==> src/rtl/hazard_ctrl_pkg.sv <==
// Shared pipeline definitions for the hazard controller: FSM state codes,
// forwarding-select codes and the packed bundle of pipeline-register controls.
package hazard_ctrl_pkg;

  localparam logic [0:0] ST_RUN     = 1'b0;
  localparam logic [0:0] ST_MC_BUSY = 1'b1;

  localparam logic [1:0] FWD_RF  = 2'b00;
  localparam logic [1:0] FWD_WB  = 2'b01;
  localparam logic [1:0] FWD_MEM = 2'b10;

  typedef struct packed {
    logic pc_en;
    logic ifid_en;
    logic idex_en;
    logic exmem_en;
    logic memwb_en;
    logic ifid_clr;
    logic idex_clr;
    logic exmem_clr;
  } ctrl_t;

  // Free-running pipeline: every register advances and nothing is flushed.
  localparam ctrl_t CTRL_RUN = 8'b11111_000;

endpackage

==> src/rtl/hazard_ctrl_if.sv <==
// Pipeline-side view of the hazard controller: stage register indices and
// flags in, stall/flush/forwarding controls and the stall counter out.
interface hazard_ctrl_if #(
  parameter int REG_AW = 5,
  parameter int PERF_W = 32
);
  logic [REG_AW-1:0] id_rs1, id_rs2;
  logic [REG_AW-1:0] ex_rs1, ex_rs2, ex_rd;
  logic              ex_reg_write, ex_is_load;
  logic [REG_AW-1:0] mem_rd;
  logic              mem_reg_write;
  logic [REG_AW-1:0] wb_rd;
  logic              wb_reg_write;
  logic              ex_mc_start, ex_branch_taken;

  logic              pc_en, ifid_en, idex_en, exmem_en, memwb_en;
  logic              ifid_clr, idex_clr, exmem_clr;
  logic [1:0]        fwd_a, fwd_b;
  logic              mc_busy, mc_done;
  logic [PERF_W-1:0] perf_stall;

  modport master (
    output id_rs1, id_rs2, ex_rs1, ex_rs2, ex_rd, ex_reg_write, ex_is_load,
           mem_rd, mem_reg_write, wb_rd, wb_reg_write, ex_mc_start, ex_branch_taken,
    input  pc_en, ifid_en, idex_en, exmem_en, memwb_en,
           ifid_clr, idex_clr, exmem_clr, fwd_a, fwd_b, mc_busy, mc_done, perf_stall
  );

  modport slave (
    input  id_rs1, id_rs2, ex_rs1, ex_rs2, ex_rd, ex_reg_write, ex_is_load,
           mem_rd, mem_reg_write, wb_rd, wb_reg_write, ex_mc_start, ex_branch_taken,
    output pc_en, ifid_en, idex_en, exmem_en, memwb_en,
           ifid_clr, idex_clr, exmem_clr, fwd_a, fwd_b, mc_busy, mc_done, perf_stall
  );
endinterface

==> src/rtl/hazard_ctrl_fwd_unit.sv <==
// Operand bypass select for one EX source register; the younger MEM result
// wins over WB, and x0 is never forwarded.
module fwd_unit
  import hazard_ctrl_pkg::*;
#(
  parameter int REG_AW = 5
) (
  input  logic [REG_AW-1:0] rs,
  input  logic [REG_AW-1:0] mem_rd,
  input  logic              mem_reg_write,
  input  logic [REG_AW-1:0] wb_rd,
  input  logic              wb_reg_write,
  output logic [1:0]        sel
);

  always_comb begin
    // NOTE: assign a default first so every path drives sel and no latch is inferred.
    sel = FWD_RF;
    if (mem_reg_write && (mem_rd != '0) && (mem_rd == rs))
      sel = FWD_MEM;
    else if (wb_reg_write && (wb_rd != '0) && (wb_rd == rs))
      sel = FWD_WB;
  end

endmodule

==> src/rtl/hazard_ctrl.sv <==
// Five-stage pipeline hazard controller: load-use stall, redirect flush,
// multi-cycle EX occupancy, operand forwarding and a stall-cycle counter.
module hazard_ctrl
  import hazard_ctrl_pkg::*;
#(
  parameter int MC_LAT = 4,
  parameter int REG_AW = 5,
  parameter int PERF_W = 32
) (
  input  logic         clk,
  input  logic         rst_n,
  hazard_ctrl_if.slave bus
);

  localparam int              CNT_W    = $clog2(MC_LAT);
  localparam logic [CNT_W-1:0] CNT_INIT = CNT_W'(MC_LAT - 2);

  logic [0:0]        state, state_nxt;
  logic [CNT_W-1:0]  mc_cnt, cnt_nxt;
  logic [PERF_W-1:0] perf_q;
  logic              load_use;
  ctrl_t             ctrl;

  assign load_use = bus.ex_is_load && bus.ex_reg_write && (bus.ex_rd != '0) &&
                    ((bus.ex_rd == bus.id_rs1) || (bus.ex_rd == bus.id_rs2));

  always_comb begin
    ctrl      = CTRL_RUN;
    state_nxt = state;
    cnt_nxt   = mc_cnt;
    if (state == ST_MC_BUSY) begin
      // Pipeline events are ignored here; only the countdown matters.
      if (mc_cnt == '0) begin
        state_nxt = ST_RUN;
      end else begin
        ctrl.pc_en     = 1'b0;
        ctrl.ifid_en   = 1'b0;
        ctrl.idex_en   = 1'b0;
        ctrl.exmem_clr = 1'b1;
        cnt_nxt        = mc_cnt - CNT_W'(1);
      end
    end else if (bus.ex_branch_taken) begin
      // Redirect flushes the wrong-path instructions and beats any stall.
      ctrl.ifid_clr = 1'b1;
      ctrl.idex_clr = 1'b1;
    end else if (bus.ex_mc_start) begin
      ctrl.pc_en     = 1'b0;
      ctrl.ifid_en   = 1'b0;
      ctrl.idex_en   = 1'b0;
      ctrl.exmem_clr = 1'b1;
      state_nxt      = ST_MC_BUSY;
      cnt_nxt        = CNT_INIT;
    end else if (load_use) begin
      ctrl.pc_en    = 1'b0;
      ctrl.ifid_en  = 1'b0;
      ctrl.idex_clr = 1'b1;
    end
  end

  // NOTE: sequential state uses non-blocking assignments under an async active-low reset.
  always_ff @(posedge clk or negedge rst_n) begin
    if (!rst_n) begin
      state  <= ST_RUN;
      mc_cnt <= '0;
      perf_q <= '0;
    end else begin
      state  <= state_nxt;
      mc_cnt <= cnt_nxt;
      if (!ctrl.pc_en) perf_q <= perf_q + PERF_W'(1);
    end
  end

  assign bus.pc_en      = ctrl.pc_en;
  assign bus.ifid_en    = ctrl.ifid_en;
  assign bus.idex_en    = ctrl.idex_en;
  assign bus.exmem_en   = ctrl.exmem_en;
  assign bus.memwb_en   = ctrl.memwb_en;
  assign bus.ifid_clr   = ctrl.ifid_clr;
  assign bus.idex_clr   = ctrl.idex_clr;
  assign bus.exmem_clr  = ctrl.exmem_clr;
  assign bus.mc_busy    = (state == ST_MC_BUSY);
  assign bus.mc_done    = (state == ST_MC_BUSY) && (mc_cnt == '0);
  assign bus.perf_stall = perf_q;

  fwd_unit #(.REG_AW(REG_AW)) u_fwd_a (
    .rs(bus.ex_rs1), .mem_rd(bus.mem_rd), .mem_reg_write(bus.mem_reg_write),
    .wb_rd(bus.wb_rd), .wb_reg_write(bus.wb_reg_write), .sel(bus.fwd_a)
  );

  fwd_unit #(.REG_AW(REG_AW)) u_fwd_b (
    .rs(bus.ex_rs2), .mem_rd(bus.mem_rd), .mem_reg_write(bus.mem_reg_write),
    .wb_rd(bus.wb_rd), .wb_reg_write(bus.wb_reg_write), .sel(bus.fwd_b)
  );

endmodule

==> src/flat_wrapper.sv <==
// flat-port wrapper written by rule: the top's interface ports become plain ports
module hazard_ctrl_flat import hazard_ctrl_pkg::*;
#(
  parameter int MC_LAT = 4,
  parameter int REG_AW = 5,
  parameter int PERF_W = 32
)
  (clk, rst_n, bus_id_rs1, bus_id_rs2, bus_ex_rs1, bus_ex_rs2, bus_ex_rd, bus_ex_reg_write, bus_ex_is_load, bus_mem_rd, bus_mem_reg_write, bus_wb_rd, bus_wb_reg_write, bus_ex_mc_start, bus_ex_branch_taken, bus_pc_en, bus_ifid_en, bus_idex_en, bus_exmem_en, bus_memwb_en, bus_ifid_clr, bus_idex_clr, bus_exmem_clr, bus_fwd_a, bus_fwd_b, bus_mc_busy, bus_mc_done, bus_perf_stall);
  hazard_ctrl_if #(.REG_AW(REG_AW), .PERF_W(PERF_W)) bus_i ();
  input  logic clk;
  input  logic rst_n;
  input wire logic [$bits(bus_i.id_rs1)-1:0] bus_id_rs1;
  input wire logic [$bits(bus_i.id_rs2)-1:0] bus_id_rs2;
  input wire logic [$bits(bus_i.ex_rs1)-1:0] bus_ex_rs1;
  input wire logic [$bits(bus_i.ex_rs2)-1:0] bus_ex_rs2;
  input wire logic [$bits(bus_i.ex_rd)-1:0] bus_ex_rd;
  input wire logic [$bits(bus_i.ex_reg_write)-1:0] bus_ex_reg_write;
  input wire logic [$bits(bus_i.ex_is_load)-1:0] bus_ex_is_load;
  input wire logic [$bits(bus_i.mem_rd)-1:0] bus_mem_rd;
  input wire logic [$bits(bus_i.mem_reg_write)-1:0] bus_mem_reg_write;
  input wire logic [$bits(bus_i.wb_rd)-1:0] bus_wb_rd;
  input wire logic [$bits(bus_i.wb_reg_write)-1:0] bus_wb_reg_write;
  input wire logic [$bits(bus_i.ex_mc_start)-1:0] bus_ex_mc_start;
  input wire logic [$bits(bus_i.ex_branch_taken)-1:0] bus_ex_branch_taken;
  output wire logic [$bits(bus_i.pc_en)-1:0] bus_pc_en;
  output wire logic [$bits(bus_i.ifid_en)-1:0] bus_ifid_en;
  output wire logic [$bits(bus_i.idex_en)-1:0] bus_idex_en;
  output wire logic [$bits(bus_i.exmem_en)-1:0] bus_exmem_en;
  output wire logic [$bits(bus_i.memwb_en)-1:0] bus_memwb_en;
  output wire logic [$bits(bus_i.ifid_clr)-1:0] bus_ifid_clr;
  output wire logic [$bits(bus_i.idex_clr)-1:0] bus_idex_clr;
  output wire logic [$bits(bus_i.exmem_clr)-1:0] bus_exmem_clr;
  output wire logic [$bits(bus_i.fwd_a)-1:0] bus_fwd_a;
  output wire logic [$bits(bus_i.fwd_b)-1:0] bus_fwd_b;
  output wire logic [$bits(bus_i.mc_busy)-1:0] bus_mc_busy;
  output wire logic [$bits(bus_i.mc_done)-1:0] bus_mc_done;
  output wire logic [$bits(bus_i.perf_stall)-1:0] bus_perf_stall;
  assign bus_i.id_rs1 = bus_id_rs1;
  assign bus_i.id_rs2 = bus_id_rs2;
  assign bus_i.ex_rs1 = bus_ex_rs1;
  assign bus_i.ex_rs2 = bus_ex_rs2;
  assign bus_i.ex_rd = bus_ex_rd;
  assign bus_i.ex_reg_write = bus_ex_reg_write;
  assign bus_i.ex_is_load = bus_ex_is_load;
  assign bus_i.mem_rd = bus_mem_rd;
  assign bus_i.mem_reg_write = bus_mem_reg_write;
  assign bus_i.wb_rd = bus_wb_rd;
  assign bus_i.wb_reg_write = bus_wb_reg_write;
  assign bus_i.ex_mc_start = bus_ex_mc_start;
  assign bus_i.ex_branch_taken = bus_ex_branch_taken;
  assign bus_pc_en = bus_i.pc_en;
  assign bus_ifid_en = bus_i.ifid_en;
  assign bus_idex_en = bus_i.idex_en;
  assign bus_exmem_en = bus_i.exmem_en;
  assign bus_memwb_en = bus_i.memwb_en;
  assign bus_ifid_clr = bus_i.ifid_clr;
  assign bus_idex_clr = bus_i.idex_clr;
  assign bus_exmem_clr = bus_i.exmem_clr;
  assign bus_fwd_a = bus_i.fwd_a;
  assign bus_fwd_b = bus_i.fwd_b;
  assign bus_mc_busy = bus_i.mc_busy;
  assign bus_mc_done = bus_i.mc_done;
  assign bus_perf_stall = bus_i.perf_stall;
  hazard_ctrl #(.MC_LAT(MC_LAT), .REG_AW(REG_AW), .PERF_W(PERF_W)) u_core (.clk(clk), .rst_n(rst_n), .bus(bus_i));
endmodule
==> config.mk <==
export PLATFORM = ihp-sg13g2
export DESIGN_NAME = hazard_ctrl_flat
export DESIGN_NICKNAME = d
export VERILOG_FILES = /design/src/rtl/hazard_ctrl_pkg.sv /design/src/rtl/hazard_ctrl_if.sv /design/src/rtl/hazard_ctrl_fwd_unit.sv /design/src/rtl/hazard_ctrl.sv /design/src/flat_wrapper.sv
export SDC_FILE = /design/constraint.sdc
export NUM_CORES = 1
export LEC_CHECK = 0
export BUFFER_PORTS_ARGS = -buffer_cell sg13g2_buf_2
export CORE_MARGIN = 22
export CORE_UTILIZATION = 35
export CTS_CLUSTER_DIAMETER = 150
export CTS_CLUSTER_SIZE = 7
export DETAILED_ROUTE_END_ITERATION = 8
export PLACE_DENSITY = 0.69
export SETUP_SLACK_MARGIN = 0.3
export SYNTH_ARGS = -nofsm -noshare
export SYNTH_HDL_FRONTEND = slang
export SYNTH_SLANG_ARGS = --single-unit
==> constraint.sdc <==
create_clock -name clk -period 1.2 [get_ports clk]
set_input_delay 0.06 -clock clk [delete_from_list [all_inputs] [get_ports clk]]
set_output_delay 0.06 -clock clk [all_outputs]
set_load 0.05 [all_outputs]
==> ihp-sg13g2_excerpts/config.mk <==
# Excerpt of ihp-sg13g2/config.mk
# The design's config.mk overrides what is set with ?=.
export DONT_USE_CELLS += \
sg13g2_lgcp_1 \
sg13g2_sighold \
sg13g2_slgcp_1 \
sg13g2_dfrbp_2
export CORE_MARGIN ?= 17.5
export PLACE_DENSITY ?= 0.65
export MIN_ROUTING_LAYER    ?= Metal2
export MAX_ROUTING_LAYER    ?= Metal5
==> ihp-sg13g2_excerpts/tech.lef <==
# Excerpt of ihp-sg13g2/lef/sg13g2_tech.lef
LAYER Metal2
  TYPE ROUTING ;
  DIRECTION VERTICAL ;
  PITCH 0.48 ;
  WIDTH 0.20 ;
END Metal2
LAYER Metal3
  TYPE ROUTING ;
  DIRECTION HORIZONTAL ;
  PITCH 0.42 ;
  WIDTH 0.20 ;
END Metal3
LAYER Metal4
  TYPE ROUTING ;
  DIRECTION VERTICAL ;
  PITCH 0.48 ;
  WIDTH 0.20 ;
END Metal4
LAYER Metal5
  TYPE ROUTING ;
  DIRECTION HORIZONTAL ;
  PITCH 0.42 ;
  WIDTH 0.20 ;
END Metal5
# Excerpt of ihp-sg13g2/lef/sg13g2_stdcell.lef
SITE CoreSite
  CLASS CORE ;
  SIZE 0.48 BY 3.78 ;
END CoreSite
==> ihp-sg13g2_excerpts/setRC.tcl <==
# Excerpt of ihp-sg13g2/setRC.tcl
# Resistance in kohm and capacitance in pF, per um of wire. Final timing uses extracted values instead.
set_layer_rc -layer Metal2 -resistance 2.53519E-03 -capacitance 1.69121E-04
set_layer_rc -layer Metal3 -resistance 1.54329E-03 -capacitance 1.82832E-04
set_layer_rc -layer Metal4 -resistance 6.31424E-04 -capacitance 1.66454E-04
set_layer_rc -layer Metal5 -resistance 6.84051E-04 -capacitance 8.57431E-05
set_wire_rc -signal -resistance 2.07259E-03 -capacitance 1.73072E-04
set_wire_rc -clock -resistance 2.48603E-03 -capacitance 1.44812E-04
==> ihp-sg13g2_excerpts/cells.lib <==
/* Excerpt of the cell library that the flow read, with its values unchanged. Cells: for some kinds
   of gate, the type with the most total area after synthesis of run 1. Some cells of the worst
   setup path after layout of run 1 are included. Some of that path's arcs have their delay table,
   with only the index points near the path's slews and loads. Where several tables fit an arc's
   edges, the slowest sets its delay; tables that set no delay on this path are left out. Other
   cells, attributes and tables are omitted. */
/* ihp-sg13g2/lib/sg13g2_stdcell_typ_1p20V_25C.lib */
library (sg13g2_stdcell_typ_1p20V_25C) {
  delay_model : table_lookup;
  capacitive_load_unit (1,pf);
  leakage_power_unit : "1pW";
  time_unit : "1ns";
  voltage_unit : "1V";
  nom_temperature : 25;
  nom_voltage : 1.2;
  operating_conditions (sg13g2_stdcell_typ_1p20V_25C) {
    process : 1;
    temperature : 25;
    voltage : 1.2;
  }
  lu_table_template (TIMING_DELAY_7x7ds1) {
    variable_1 : input_net_transition;
    variable_2 : total_output_net_capacitance;
  }
  cell (sg13g2_a21oi_1) {
    area : 9.072;
    cell_leakage_power : 114.477;
    pin (Y) {
      direction : "output";
      function : "!((A1*A2)+B1)";
    }
    pin (A1) {
      direction : "input";
      capacitance : 0.00301392;
    }
    pin (A2) {
      direction : "input";
      capacitance : 0.00304949;
    }
    pin (B1) {
      direction : "input";
      capacitance : 0.00287829;
    }
  }
  cell (sg13g2_and4_1) {
    area : 14.5152;
    pin (X) {
      direction : "output";
      function : "(A*B*C*D)";
      timing () {
        related_pin : "D";
        timing_sense : positive_unate;
        timing_type : combinational;
        cell_rise (TIMING_DELAY_7x7ds1) {
          index_1 ("0.0186, 0.0966, 0.174");
          index_2 ("0.001, 0.0234");
          values ( \
            "0.139669, 0.222515", \
            "0.167619, 0.250848", \
            "0.188147, 0.272422" \
          );
        }
      }
    }
    pin (A) {
      direction : "input";
      capacitance : 0.00236977;
    }
    pin (B) {
      direction : "input";
      capacitance : 0.00249579;
    }
    pin (C) {
      direction : "input";
      capacitance : 0.00249119;
    }
    pin (D) {
      direction : "input";
      capacitance : 0.00249915;
    }
  }
  cell (sg13g2_buf_2) {
    area : 9.072;
    pin (X) {
      direction : "output";
      function : "A";
      timing () {
        related_pin : "A";
        timing_sense : positive_unate;
        timing_type : combinational;
        cell_rise (TIMING_DELAY_7x7ds1) {
          index_1 ("0.0186, 0.0966");
          index_2 ("0.001, 0.0468");
          values ( \
            "0.0560683, 0.126202", \
            "0.0935084, 0.164723" \
          );
        }
      }
    }
    pin (A) {
      direction : "input";
      capacitance : 0.00261926;
    }
  }
  cell (sg13g2_dfrbpq_1) {
    area : 48.9888;
    cell_leakage_power : 510.516;
    pin (Q) {
      direction : "output";
      function : "IQ";
    }
    pin (CLK) {
      direction : "input";
      capacitance : 0.00276968;
    }
    pin (D) {
      direction : "input";
      capacitance : 0.00141962;
    }
    pin (RESET_B) {
      direction : "input";
      capacitance : 0.00508666;
    }
    ff (IQ,IQN) {
      clear : "RESET_B'";
      clocked_on : "CLK";
      next_state : "D";
    }
  }
  cell (sg13g2_nand3_1) {
    area : 9.072;
    cell_leakage_power : 87.1848;
    pin (Y) {
      direction : "output";
      function : "!(A*B*C)";
    }
    pin (A) {
      direction : "input";
      capacitance : 0.00287977;
    }
    pin (B) {
      direction : "input";
      capacitance : 0.00300949;
    }
    pin (C) {
      direction : "input";
      capacitance : 0.00297917;
    }
  }
  cell (sg13g2_or4_1) {
    area : 14.5152;
    pin (X) {
      direction : "output";
      function : "(A+B+C+D)";
      timing () {
        related_pin : "C";
        timing_sense : positive_unate;
        timing_type : combinational;
        cell_fall (TIMING_DELAY_7x7ds1) {
          index_1 ("0.0186, 0.0966, 0.174");
          index_2 ("0.001, 0.0234");
          values ( \
            "0.166238, 0.252877", \
            "0.191865, 0.279143", \
            "0.213231, 0.301363" \
          );
        }
      }
    }
    pin (A) {
      direction : "input";
      capacitance : 0.00258785;
    }
    pin (B) {
      direction : "input";
      capacitance : 0.00249715;
    }
    pin (C) {
      direction : "input";
      capacitance : 0.00246439;
    }
    pin (D) {
      direction : "input";
      capacitance : 0.00238229;
    }
  }
  cell (sg13g2_xor2_1) {
    area : 14.5152;
    cell_leakage_power : 184.817;
    pin (X) {
      direction : "output";
      function : "(A^B)";
      timing () {
        related_pin : "B";
        timing_sense : positive_unate;
        timing_type : combinational;
        when : "!A";
        cell_rise (TIMING_DELAY_7x7ds1) {
          index_1 ("0.0186, 0.0966");
          index_2 ("0.001, 0.0234");
          values ( \
            "0.0748588, 0.203347", \
            "0.106176, 0.236836" \
          );
        }
      }
    }
    pin (A) {
      direction : "input";
      capacitance : 0.00574527;
    }
    pin (B) {
      direction : "input";
      capacitance : 0.00513561;
    }
  }
}
Use of the excerpt's cells after synthesis of run 1:

Cells by type
* dfrbpq_1: count 35, total area 1714.6 um2
* xor2_1: count 32, total area 464.5 um2
* nand3_1: count 18, total area 163.3 um2
* a21oi_1: count 8, total area 72.6 um2
* or4_1: count 5, total area 72.6 um2
* and4_1: count 3, total area 43.5 um2
* buf_2: count 1, total area 9.1 um2
* types not in the excerpt (22): count 107, total area 1183.0 um2
* all cells: count 209, total area 3723.1 um2

Slew, load and delay along the final worst setup path of run 1:

With extracted wires. A load is pins plus wire; the timer also models wire resistance, so a delay can differ from the table's value at that load.

* path type: register -> register
* clock arrival at the launching flip-flop: 0.2172 ns

Arcs
* dfrbpq_2: timing arc CLK->Q, edge in and out rise->rise, input wire delay 0.0000 ns, input transition 0.0408 ns, fanout 2, load 0.0090 pF, arc delay 0.1906 ns
* and4_1: timing arc D->X, edge in and out rise->rise, input wire delay 0.0001 ns, input transition 0.0330 ns, fanout 2, load 0.0068 pF, arc delay 0.1664 ns
* and3_1: timing arc A->X, edge in and out rise->rise, input wire delay 0.0001 ns, input transition 0.0516 ns, fanout 2, load 0.0077 pF, arc delay 0.1259 ns
* buf_2: timing arc A->X, edge in and out rise->rise, input wire delay 0.0001 ns, input transition 0.0488 ns, fanout 2, load 0.0115 pF, arc delay 0.0867 ns
* nand3_1: timing arc C->Y, edge in and out rise->fall, input wire delay 0.0000 ns, input transition 0.0352 ns, fanout 1, load 0.0028 pF, arc delay 0.0737 ns
* or4_1: timing arc C->X, edge in and out fall->fall, input wire delay 0.0000 ns, input transition 0.0646 ns, fanout 1, load 0.0090 pF, arc delay 0.2125 ns
* buf_8: timing arc A->X, edge in and out fall->fall, input wire delay 0.0000 ns, input transition 0.0594 ns, fanout 7, load 0.0493 pF, arc delay 0.0994 ns
* a21oi_2: timing arc A1->Y, edge in and out fall->rise, input wire delay 0.0007 ns, input transition 0.0338 ns, fanout 1, load 0.0071 pF, arc delay 0.0658 ns
* xor2_1: timing arc B->X, edge in and out rise->rise, input wire delay 0.0001 ns, input transition 0.0656 ns, fanout 1, load 0.0038 pF, arc delay 0.1101 ns

* arrival time: 1.3494 ns
* data required time: 1.2946 ns
* setup slack: -0.0548 ns

==> results of run 1 <==
per-stage QoR:
stage	area [sq um]	total power, uW	hold slack, ns	utilization, %
3_5_place_dp	4940	2880	0.263	47.1
6_report	5770	3950	0.0397	55.1
2_1_floorplan	3920	2560	0.157	-
5_1_grt	5770	4120	0.0263	55.1
3_3_place_gp	4940	2860	0.264	47.1
4_1_cts	5630	3840	0.0309	53.7
cell usage after synthesis, drive strengths merged:
| cell type | count |
|---|---|
| a21o | 1 |
| a21oi | 8 |
| a22oi | 1 |
| and2 | 7 |
| and3 | 1 |
| and4 | 3 |
| buf | 9 |
| dfrbpq | 35 |
| inv | 5 |
| mux2 | 1 |
| nand2 | 15 |
| nand2b | 1 |
| nand3 | 18 |
| nand3b | 1 |
| nand4 | 9 |
| nor2 | 6 |
| nor2b | 2 |
| nor3 | 5 |
| nor4 | 5 |
| o21ai | 6 |
| or3 | 2 |
| or4 | 5 |
| tiehi | 1 |
| xnor2 | 30 |
| xor2 | 32 |
critical path: stages, from the launching register on:
cell and delay (ns):
dfrbpq_2 0.19, and4_1 0.17, and3_1 0.13, buf_2 0.09, nand3_1 0.07, or4_1 0.21, buf_8 0.10, a21oi_2 0.07
xor2_1 0.11
power by group through the flow:
stage          Combinational [uW]  Sequential (uW)  Clock, uW
2_1_floorplan                 507             2060          0
3_3_place_gp                 1010             1850          0
3_5_place_dp                 1010             1860          0
4_1_cts                      1410             1830        593
5_1_grt                      1620             1850        646
6_report                     1530             1840        582
layer usage:
metal / part of all wire, % / track usage, %
Metal4: 2.4 / 0.0648
Metal2: 57 / 16.3
Metal5: 0 / 0
Metal3: 40 / 8.52
registers in the layout (all words and copies together), names as in the netlist:
signal	cells
u_core.bus.perf_stall	32
u_core.mc_cnt	2
u_core.bus.mc_busy	1
kinds of logic after synthesis:
logic type	count (synthesis)	share of synthesized area, %
DFF	35	46.1
other	1	0.195
AOI/OAI and AO/OA	16	4.04
muxes	1	0.487
buffers and inverters	14	4.14
xor gates and xnor gates	62	24.2
and+or+nand+nor	80	20.9
layout make-up:
class,instances,area [sq um]
fill,593,4710
multi-input combinational,159,1990
timing repair buffer,155,1800
sequential,35,1750
clock buffer,10,138
inverter,5,45.4
clock inverter,5,27.2
tie,2,14.5
worst paths after layout:
kind	start	end	slack [ns]
max	u_core.bus.perf_stall[1]$_DFFE_PN0N_	u_core.bus.perf_stall[27]$_DFFE_PN0N_	-0.05
min	rst_n	u_core.bus.perf_stall[23]$_DFFE_PN0N_	0.04
max reg2reg	u_core.bus.perf_stall[1]$_DFFE_PN0N_	u_core.bus.perf_stall[27]$_DFFE_PN0N_	-0.05
min reg2reg	u_core.bus.perf_stall[31]$_DFFE_PN0N_	u_core.bus.perf_stall[31]$_DFFE_PN0N_	0.28
max in group asynchronous	rst_n	u_core.bus.perf_stall[8]$_DFFE_PN0N_	0.72
min in group clk	bus_ex_mc_start	u_core.mc_cnt[0]$_DFFE_PN0P_	0.17
repair_timing:
item | CTS | global route
endpoints found under the hold margin | 0 | 0
gates resized for setup | 49 | 11
pin swaps | 22 | 13
hold buffers | 0 | 0
setup buffers | 13 | 3
setup endpoints to repair | 39 | 41
==> impl_results.md, run 1 <==
- Largest net degree at the start of global routing: 9
- CTS root buf: buf_4
- Vias in the first global route: 2,066
- Routed length per placed instance: 25.1 um
- Most frequent cells in the layout: buf_2 (79), buf_1 (53), xor2_1 (32)
- Die width: 147 um
- Via count: 1,911
- Die H: 147 um
- Final HPWL DP: 7430 um
- Avg Cell Area, Syn: 17.8 sq um
- First-pass GRT wire length: 14,200 um
- Io pins: 89
- Final min period: 1.25 ns
- Final worst slack: -0.0548 ns
- GRT Total Usage: 5.97%
- Num CTS Buffers: 9
- Max Root-Sink Buffers: 2
- Cell row count: 27
- Port bufs: 86
- Area grow syn2layout: 55.0%
- Clock-pin slew on the worst setup and hold paths: 0.04 ns
- WP data required: 1.29 ns
- Metal4 WL: 224 um
- # DRC: 0
- Drt pass-1 iters: 4
- Reg2Reg Depth: 8
- Pins over their fanout limit: 0
- Initial Util: 35.5%
- Number of routed nets with antenna violations: 0
- Maxcap violations: 0
- CP endpoint kind: register
- Vias per inst: 5.15
- RePlAce Congestion: 0.587
- FF+latch count, synth: 35
- CTS sink cnt: 35
- Clk pwr share: 14.7%
- GRT overflow: 0
- Status: finished with violations
- Pre-CTS setup slack: -0.0644 ns
- Distinct cells, synth: 29
- Syn. warnings: 1
- Normalized max-slew margin: 90.6%
- Synth top area cells: dfrbpq_1 (46%), xor2_1 (12%), xnor2_1 (12%)
- Largest area contributor in the netlist: dfrbpq_1
- Final setup fails: 16
- H-tree depth: 3
- Violated checks: setup timing
- Worst EP arrival: 1.35 ns
- Setup TNS: -0.535 ns
- Synth Cell Area: 3720 sq um
- Static leakage: 0.338 uW
- Slew Limit Fails: 0
- RSZ-0062 raised after global routing: true
- Worst vdd ir: 6.64 mV
- Pint: 2840 uW
- Area fraction of the dominant cell type after synthesis: 46.1%
- Switching power: 1110 uW
- Fmax: 797 MHz
- Critical path type: reg -> reg
- Well Taps: 0
- Core area: 10,500 sq um
- Initial antenna violation count: 0
- Routed wl Metal3: 3770 um
- Worst-Margin Slew: 0.234 ns
- Final worst-path cycle share: 105%
- DRT Wirelength: 9320 um
- DR iter-0 viols: 74
- Sequential share of power: 46.5%
- CP max FO: 7
- Final Hold Fails: 0
- N_diodes: 0
- Nets: 410
- WL Metal2: 5330 um
- Comb pwr share: 38.8%
- Sequential share of the synthesized area: 46.1%
- Clock skew: 0.00429 ns
- Clock latency on the worst-skew pair: 0.22 ns
- Sw frac: 28.2%
- Most common cell after layout, fill and taps aside: buf_2
- Startpoint Class: register
- Share of cells above drive strength 1: 43.4%
- TritonCTS clock tree: built
- Post-Layout Cell Count: 371
- Die area: 21,700 sq um
- Power density of the placed cells: 685 nW/um^2
- Post-Synthesis Cells: 209
- Dpl cells: 340
- Hold crit path type: in -> async
Note: power is estimated with default switching activity, not from simulation.
==> inputs of run 2 (changes only) <==
==> constraint.sdc (replaced) <==
create_clock -name clk -period 1.2 [get_ports clk]
set_input_delay 0.06 -clock clk [delete_from_list [all_inputs] [get_ports clk]]
set_output_delay 0.06 -clock clk [all_outputs]
set_load 0.02 [all_outputs]
==> run 2 against run 1 <==
Effect of this change: the run still ends with setup timing unresolved; count of clock-buffer cells in the layout up 1; clock power is 2% higher; sequential cell count did not move; clock skew grew 0.0041 ns; combinational power is 33% lower; register-to-register slack is essentially flat; critical path type unchanged; largest power group unchanged.
==> impl_results.md, run 2 (same netlist as run 1, synthesis figures left out) <==
- Initial Util: 35.5%
- Sequential share of power: 53.2%
- Number of routed nets with antenna violations: 0
- Core area: 10,500 sq um
- Worst path buffer plus inverter count: 2
- Maxcap violations: 0
- Startpoint Class: register
- Io pins: 89
- Metal4 Resource Use GR: 0%
- Die H: 147 um
- Comb pwr share: 29.6%
- RePlAce Congestion: 0.588
- Final worst slack: -0.0520 ns
- Largest net degree at the start of global routing: 9
- CP endpoint kind: register
- # DRC: 0
- CTS sink cnt: 35
- CTS root buf: buf_4
- First-pass GRT wire length: 13,500 um
- N_diodes: 0
- Normalized max-slew margin: 90.2%
- H-tree depth: 3
- Most Used Layer, Global Route: Metal2
- Crit-path leading delay family: simple AND/OR/NAND/NOR gates
- GRT Total Usage: 5.75%
- Final Hold Fails: 0
- Vias per inst: 5.10
- Pint: 2620 uW
- Share of cells above drive strength 1: 42.4%
- Most frequent cells in the layout: buf_2 (83), buf_1 (52), xor2_1 (32)
- Sw frac: 24.1%
- Routed length per placed instance: 24.9 um
- Initial antenna violation count: 0
- Power density of the placed cells: 620 nW/um^2
- GRT overflow: 0
- Final worst-path cycle share: 104%
- WP data required: 1.31 ns
- Slew Limit Fails: 0
- Final HPWL DP: 7410 um
- Cell row count: 27
- Status: finished with violations
- Metal3 layer usage reported by global route: 8.61%
- Hold crit path type: in -> async
- Violated checks: setup timing
- DRT Wirelength: 9210 um
- Metal2 Track Usage GR: 15.2%
- CP max FO: 8
- Most common cell after layout, fill and taps aside: buf_2
- Post-route cell area: 5570 sq um
- Final min period: 1.25 ns
- Pins over their fanout limit: 0
- Clk pwr share: 17.2%
- Worst vdd ir: 6.92 mV
- Post-DP Area: 4890 sq um
- Tot Pwr: 3450 uW
- Worst-Margin Slew: 0.247 ns
- Crit path cell chain: and4_1, and3_1, nand3_1, o21ai_1, buf_4, buf_8, nand4_1, xnor2_1
- Static leakage: 0.345 uW
- Clock-pin slew on the worst setup and hold paths: 0.04 ns
- RSZ-0062 raised after global routing: true
- Via count: 1,887
- Final setup fails: 13
- Area grow syn2layout: 49.6%
- DR iter-0 viols: 99
- Slowest stage delay, CP: 0.19 ns
- Drt pass-1 iters: 4
- Vias in the first global route: 2,068
- TritonCTS clock tree: built
- Slowest CP cell: dfrbpq_2
- Critical path type: reg -> reg
- Die width: 147 um
- Max reg flops: 32
- Switching power: 832 uW
- Fillcell total: 607
- Well Taps: 0
- Clock skew: 0.00834 ns
- Clock latency on the worst-skew pair: 0.23 ns
- Max Root-Sink Buffers: 2
- Worst EP arrival: 1.36 ns
- Num CTS Buffers: 9
- Nets: 408
- Fmax: 799 MHz
- Die area: 21,700 sq um
- Port bufs: 86
[run 2: cell types whose count changed in the layout (fill, tap and decap cells not counted), sizes merged]
cell,previous run,this run
buf,165,164
[run 2: path summary, 6_finish.rpt]
kind,from,to,slack [ns],depth (start not counted)
setup / recovery,u_core.bus.perf_stall[2]$_DFFE_PN0N_,u_core.bus.perf_stall[13]$_DFFE_PN0N_,-0.05,8
hold / removal,rst_n,u_core.bus.perf_stall[9]$_DFFE_PN0N_,0.07,1
setup reg to reg,u_core.bus.perf_stall[2]$_DFFE_PN0N_,u_core.bus.perf_stall[13]$_DFFE_PN0N_,-0.05,8
hold reg to reg,u_core.bus.perf_stall[31]$_DFFE_PN0N_,u_core.bus.perf_stall[31]$_DFFE_PN0N_,0.29,1
max in group asynchronous,rst_n,u_core.bus.perf_stall[20]$_DFFE_PN0N_,0.81,2
min in group clk,bus_ex_mc_start,u_core.mc_cnt[0]$_DFFE_PN0P_,0.14,4
[run 2: routing by layer]
layer	wire, um	vias to the layer above
Metal3	3850	16
Metal1	-	1059
Metal5	0	-
Metal2	5260	812
Metal4	96	0
[run 2: stage by stage]
step                setup slack [ns]  instances  setup TNS (ns)  util, %  hold slack [ns]
global route                  -0.139        370           -2.04     53.1           0.0576
finish                       -0.0520        370          -0.325     53.1           0.0670
CTS                          -0.0501        365          -0.367     51.9           0.0669
detailed placement           -0.0509        340          -0.322     46.6            0.281
floorplan                    -0.0343        210          -0.219        -            0.157
global placement             -0.0419        340          -0.165     46.6            0.276
[run 2: layout make-up]
cell class	instances	area [sq um]	share of cell area, %
Clock inverter	5	27.2	0.489
Sequential cell	35	1750	31.3
Timing Repair Buffer	153	1600	28.8
Inverter	5	38.1	0.684
Multi-Input combinational cell	159	1990	35.8
Tie cell	2	14.5	0.261
Clock buffer	11	145	2.61
[run 2: worst reg2reg max path, stage delays in order, from the launching register on]
cell	delay [ns]
dfrbpq_2	0.19
and4_1	0.16
and3_1	0.13
nand3_1	0.08
o21ai_1	0.11
buf_4	0.15
buf_8	0.09
nand4_1	0.11
xnor2_1	0.12
[run 2: power groups by stage]
| stage | sequential [uW] | clock (uW) | combinational (uW) |
|---|---|---|---|
| after floorplan | 1940 | 0 | 365 |
| after global placement | 1840 | 0 | 775 |
| after detailed placement | 1850 | 0 | 790 |
| after CTS | 1830 | 605 | 977 |
| after global routing | 1850 | 660 | 1110 |
| final | 1840 | 593 | 1020 |
[run 2: repair_timing]
action,4_1_cts,5_1_grt
hold buffers,0,0
setup endpoints to repair,40,41
pin swaps,23,13
setup buffers,9,5
gates resized for setup,38,12
==> inputs of run 3 (changes only) <==
--- a/config.mk
+++ b/config.mk
@@ -13,6 +13,7 @@
 export DETAILED_ROUTE_END_ITERATION = 8
 export PLACE_DENSITY = 0.69
 export SETUP_SLACK_MARGIN = 0.3
+export SKIP_LAST_GASP = 1
 export SYNTH_ARGS = -nofsm -noshare
 export SYNTH_HDL_FRONTEND = slang
 export SYNTH_SLANG_ARGS = --single-unit
==> run 3 against run 2 <==
Effect of this change: the flow still finishes with violations (setup timing); sequential cell count is the same; global-route usage about the same; critical path type unchanged; register-to-register slack about the same; die area did not move; worst setup slack better by 0.0053 ns; total power decreased by 0.92%; combinational power is essentially flat; count of clock-buffer cells in the layout did not move; critical path depth did not move; core utilization shrank 0.69 points.
==> impl_results.md, run 3 (same netlist as run 1, synthesis figures left out) <==
- Post-CTS Hold Buffers: 0
- Final Hold Fails: 0
- Largest net degree at the start of global routing: 9
- RePlAce Congestion: 0.588
- Fmax: 802 MHz
- Share of cells above drive strength 1: 42.4%
- Drt pass-1 iters: 4
- Vias per inst: 5.07
- Worst path buffer plus inverter count: 2
- Static leakage: 0.347 uW
- Final min period: 1.25 ns
- Comb pwr share: 29.0%
- Pint: 2590 uW
- GRT overflow: 0
- Num CTS Buffers: 9
- Switching power: 829 uW
- Final worst slack: -0.0467 ns
- Crit path cell chain: and4_1, and3_1, nand3_1, o21ai_1, buf_4, buf_8, nand4_1, xnor2_1
- CTS sink cnt: 35
- Critical Path Stages: 8
- Die area: 21,700 sq um
- Final setup fails: 12
- Sequential share of power: 53.8%
- Sw frac: 24.2%
- Crit-path leading delay family: simple AND/OR/NAND/NOR gates
- Cell row count: 27
- Reg2reg setup slack: -0.05 ns
- DRT Wirelength: 9190 um
- GRT Total Usage: 5.75%
- Worst vdd ir: 6.85 mV
- Routed length per placed instance: 24.8 um
- Initial Util: 35.5%
- CP max FO: 8
- # DRC: 0
- Clock skew: 0.00802 ns
- Critical path type: reg -> reg
- Post-route cell area: 5500 sq um
- Clock latency on the worst-skew pair: 0.23 ns
- H-tree depth: 3
- Final worst-path cycle share: 104%
- Violated checks: setup timing
- Port bufs: 86
- Status: finished with violations
- WP data required: 1.31 ns
- Power density of the placed cells: 623 nW/um^2
- Die width: 147 um
- DR iter-0 viols: 103
- CTS root buf: buf_4
- Nets: 408
- Via count: 1,877
- TritonCTS clock tree: built
- Worst EP arrival: 1.35 ns
- Hold crit path type: in -> async
- CP endpoint kind: register
- Die H: 147 um
- Area grow syn2layout: 47.6%
- Io pins: 89
- Vias in the first global route: 2,068
- Max reg flops: 32
- Number of routed nets with antenna violations: 0
- Reg2Reg Depth: 8
- Clk pwr share: 17.3%
- Startpoint Class: register
- Most frequent cells in the layout: buf_2 (85), buf_1 (52), xor2_1 (32)
- Slew Limit Fails: 0
- Core area: 10,500 sq um
- Worst-Margin Slew: 0.250 ns
- Setup crit end: u_core.bus.perf_stall[13]$_DFFE_PN0N_
- Max Root-Sink Buffers: 2
- N_diodes: 0
- Reg2reg end: u_core.bus.perf_stall[13]$_DFFE_PN0N_
- Most common cell after layout, fill and taps aside: buf_2
- Maxcap violations: 0
- Normalized max-slew margin: 90.0%
- Post-DP Area: 4890 sq um
- Final HPWL DP: 7410 um
- Well Taps: 0
- First-pass GRT wire length: 13,600 um
- Core Util, Final: 52.4%
- Critical Path Start: u_core.bus.perf_stall[2]$_DFFE_PN0N_
- Slowest CP cell: dfrbpq_2
- Fillcell total: 612
- Initial antenna violation count: 0
- RSZ-0062 raised after global routing: true
- Reg2reg start: u_core.bus.perf_stall[2]$_DFFE_PN0N_
- Slowest stage delay, CP: 0.19 ns
- Clock-pin slew on the worst setup and hold paths: 0.04 ns
- Pins over their fanout limit: 0
## run 3: cell types whose count changed in the layout (fill, tap and decap cells not counted)
cell,previous run,this run
buf_2,83,85
buf_16,2,0
## run 3: power by group through the flow
stage | logic (uW) | clock network (uW) | registers, uW
floorplan | 365 | 0 | 1940
global placement | 775 | 0 | 1840
detailed placement | 790 | 0 | 1850
CTS | 974 | 605 | 1830
global route | 1070 | 660 | 1850
finish | 991 | 592 | 1840
## run 3: what timing repair did
action | CTS | global route
gates cloned | 0 | 0
pin swaps | 23 | 12
endpoints found under the setup margin | 40 | 41
resized for setup | 37 | 9
endpoints found under the hold margin | 0 | 0
setup buffers | 9 | 5
## run 3: routing by layer
| layer | wire [um] | global-route usage [%] |
|---|---|---|
| Metal2 | 5290 | 15.2 |
| Metal5 | 0 | 0 |
| Metal3 | 3830 | 8.60 |
| Metal4 | 66 | 0 |
## run 3: layout make-up
type                    instances  area [sq um]  area share [%]
multi-input cells             159          1990            36.3
flip-flops and latches         35          1750            31.8
repair buffers                153          1530            27.9
clock buffers                  11           145            2.64
inverters                       5          38.1           0.693
clock inverters                 5          27.2           0.495
tie cells                       2          14.5           0.264
## run 3: worst min-delay path by stage
| stage | cells past startpoint | slack, ns | end |
|---|---|---|---|
| CTS | 1 | 0.07 | u_core.bus.perf_stall[9]$_DFFE_PN0N_ |
| floorplan | 0 | 0.16 | u_core.bus.perf_stall[11]$_DFFE_PN0N_ |
| finish | 1 | 0.07 | u_core.bus.perf_stall[9]$_DFFE_PN0N_ |
| global route | 1 | 0.06 | u_core.bus.perf_stall[9]$_DFFE_PN0N_ |
| detailed placement | 1 | 0.28 | u_core.bus.perf_stall[31]$_DFFE_PN0N_ |
| global placement | 1 | 0.28 | u_core.bus.perf_stall[31]$_DFFE_PN0N_ |
## run 3: stage by stage
step           total power (uW)  setup WS (ns)  hold slack [ns]  setup TNS (ns)  std cells
3_5_place_dp               2640        -0.0509            0.281          -0.322        340
6_report                   3420        -0.0467           0.0693          -0.256        370
5_1_grt                    3580         -0.139           0.0576           -2.05        370
4_1_cts                    3410        -0.0501           0.0669          -0.367        365
3_3_place_gp               2620        -0.0419            0.276          -0.165        340
2_1_floorplan              2300        -0.0343            0.157          -0.219        210
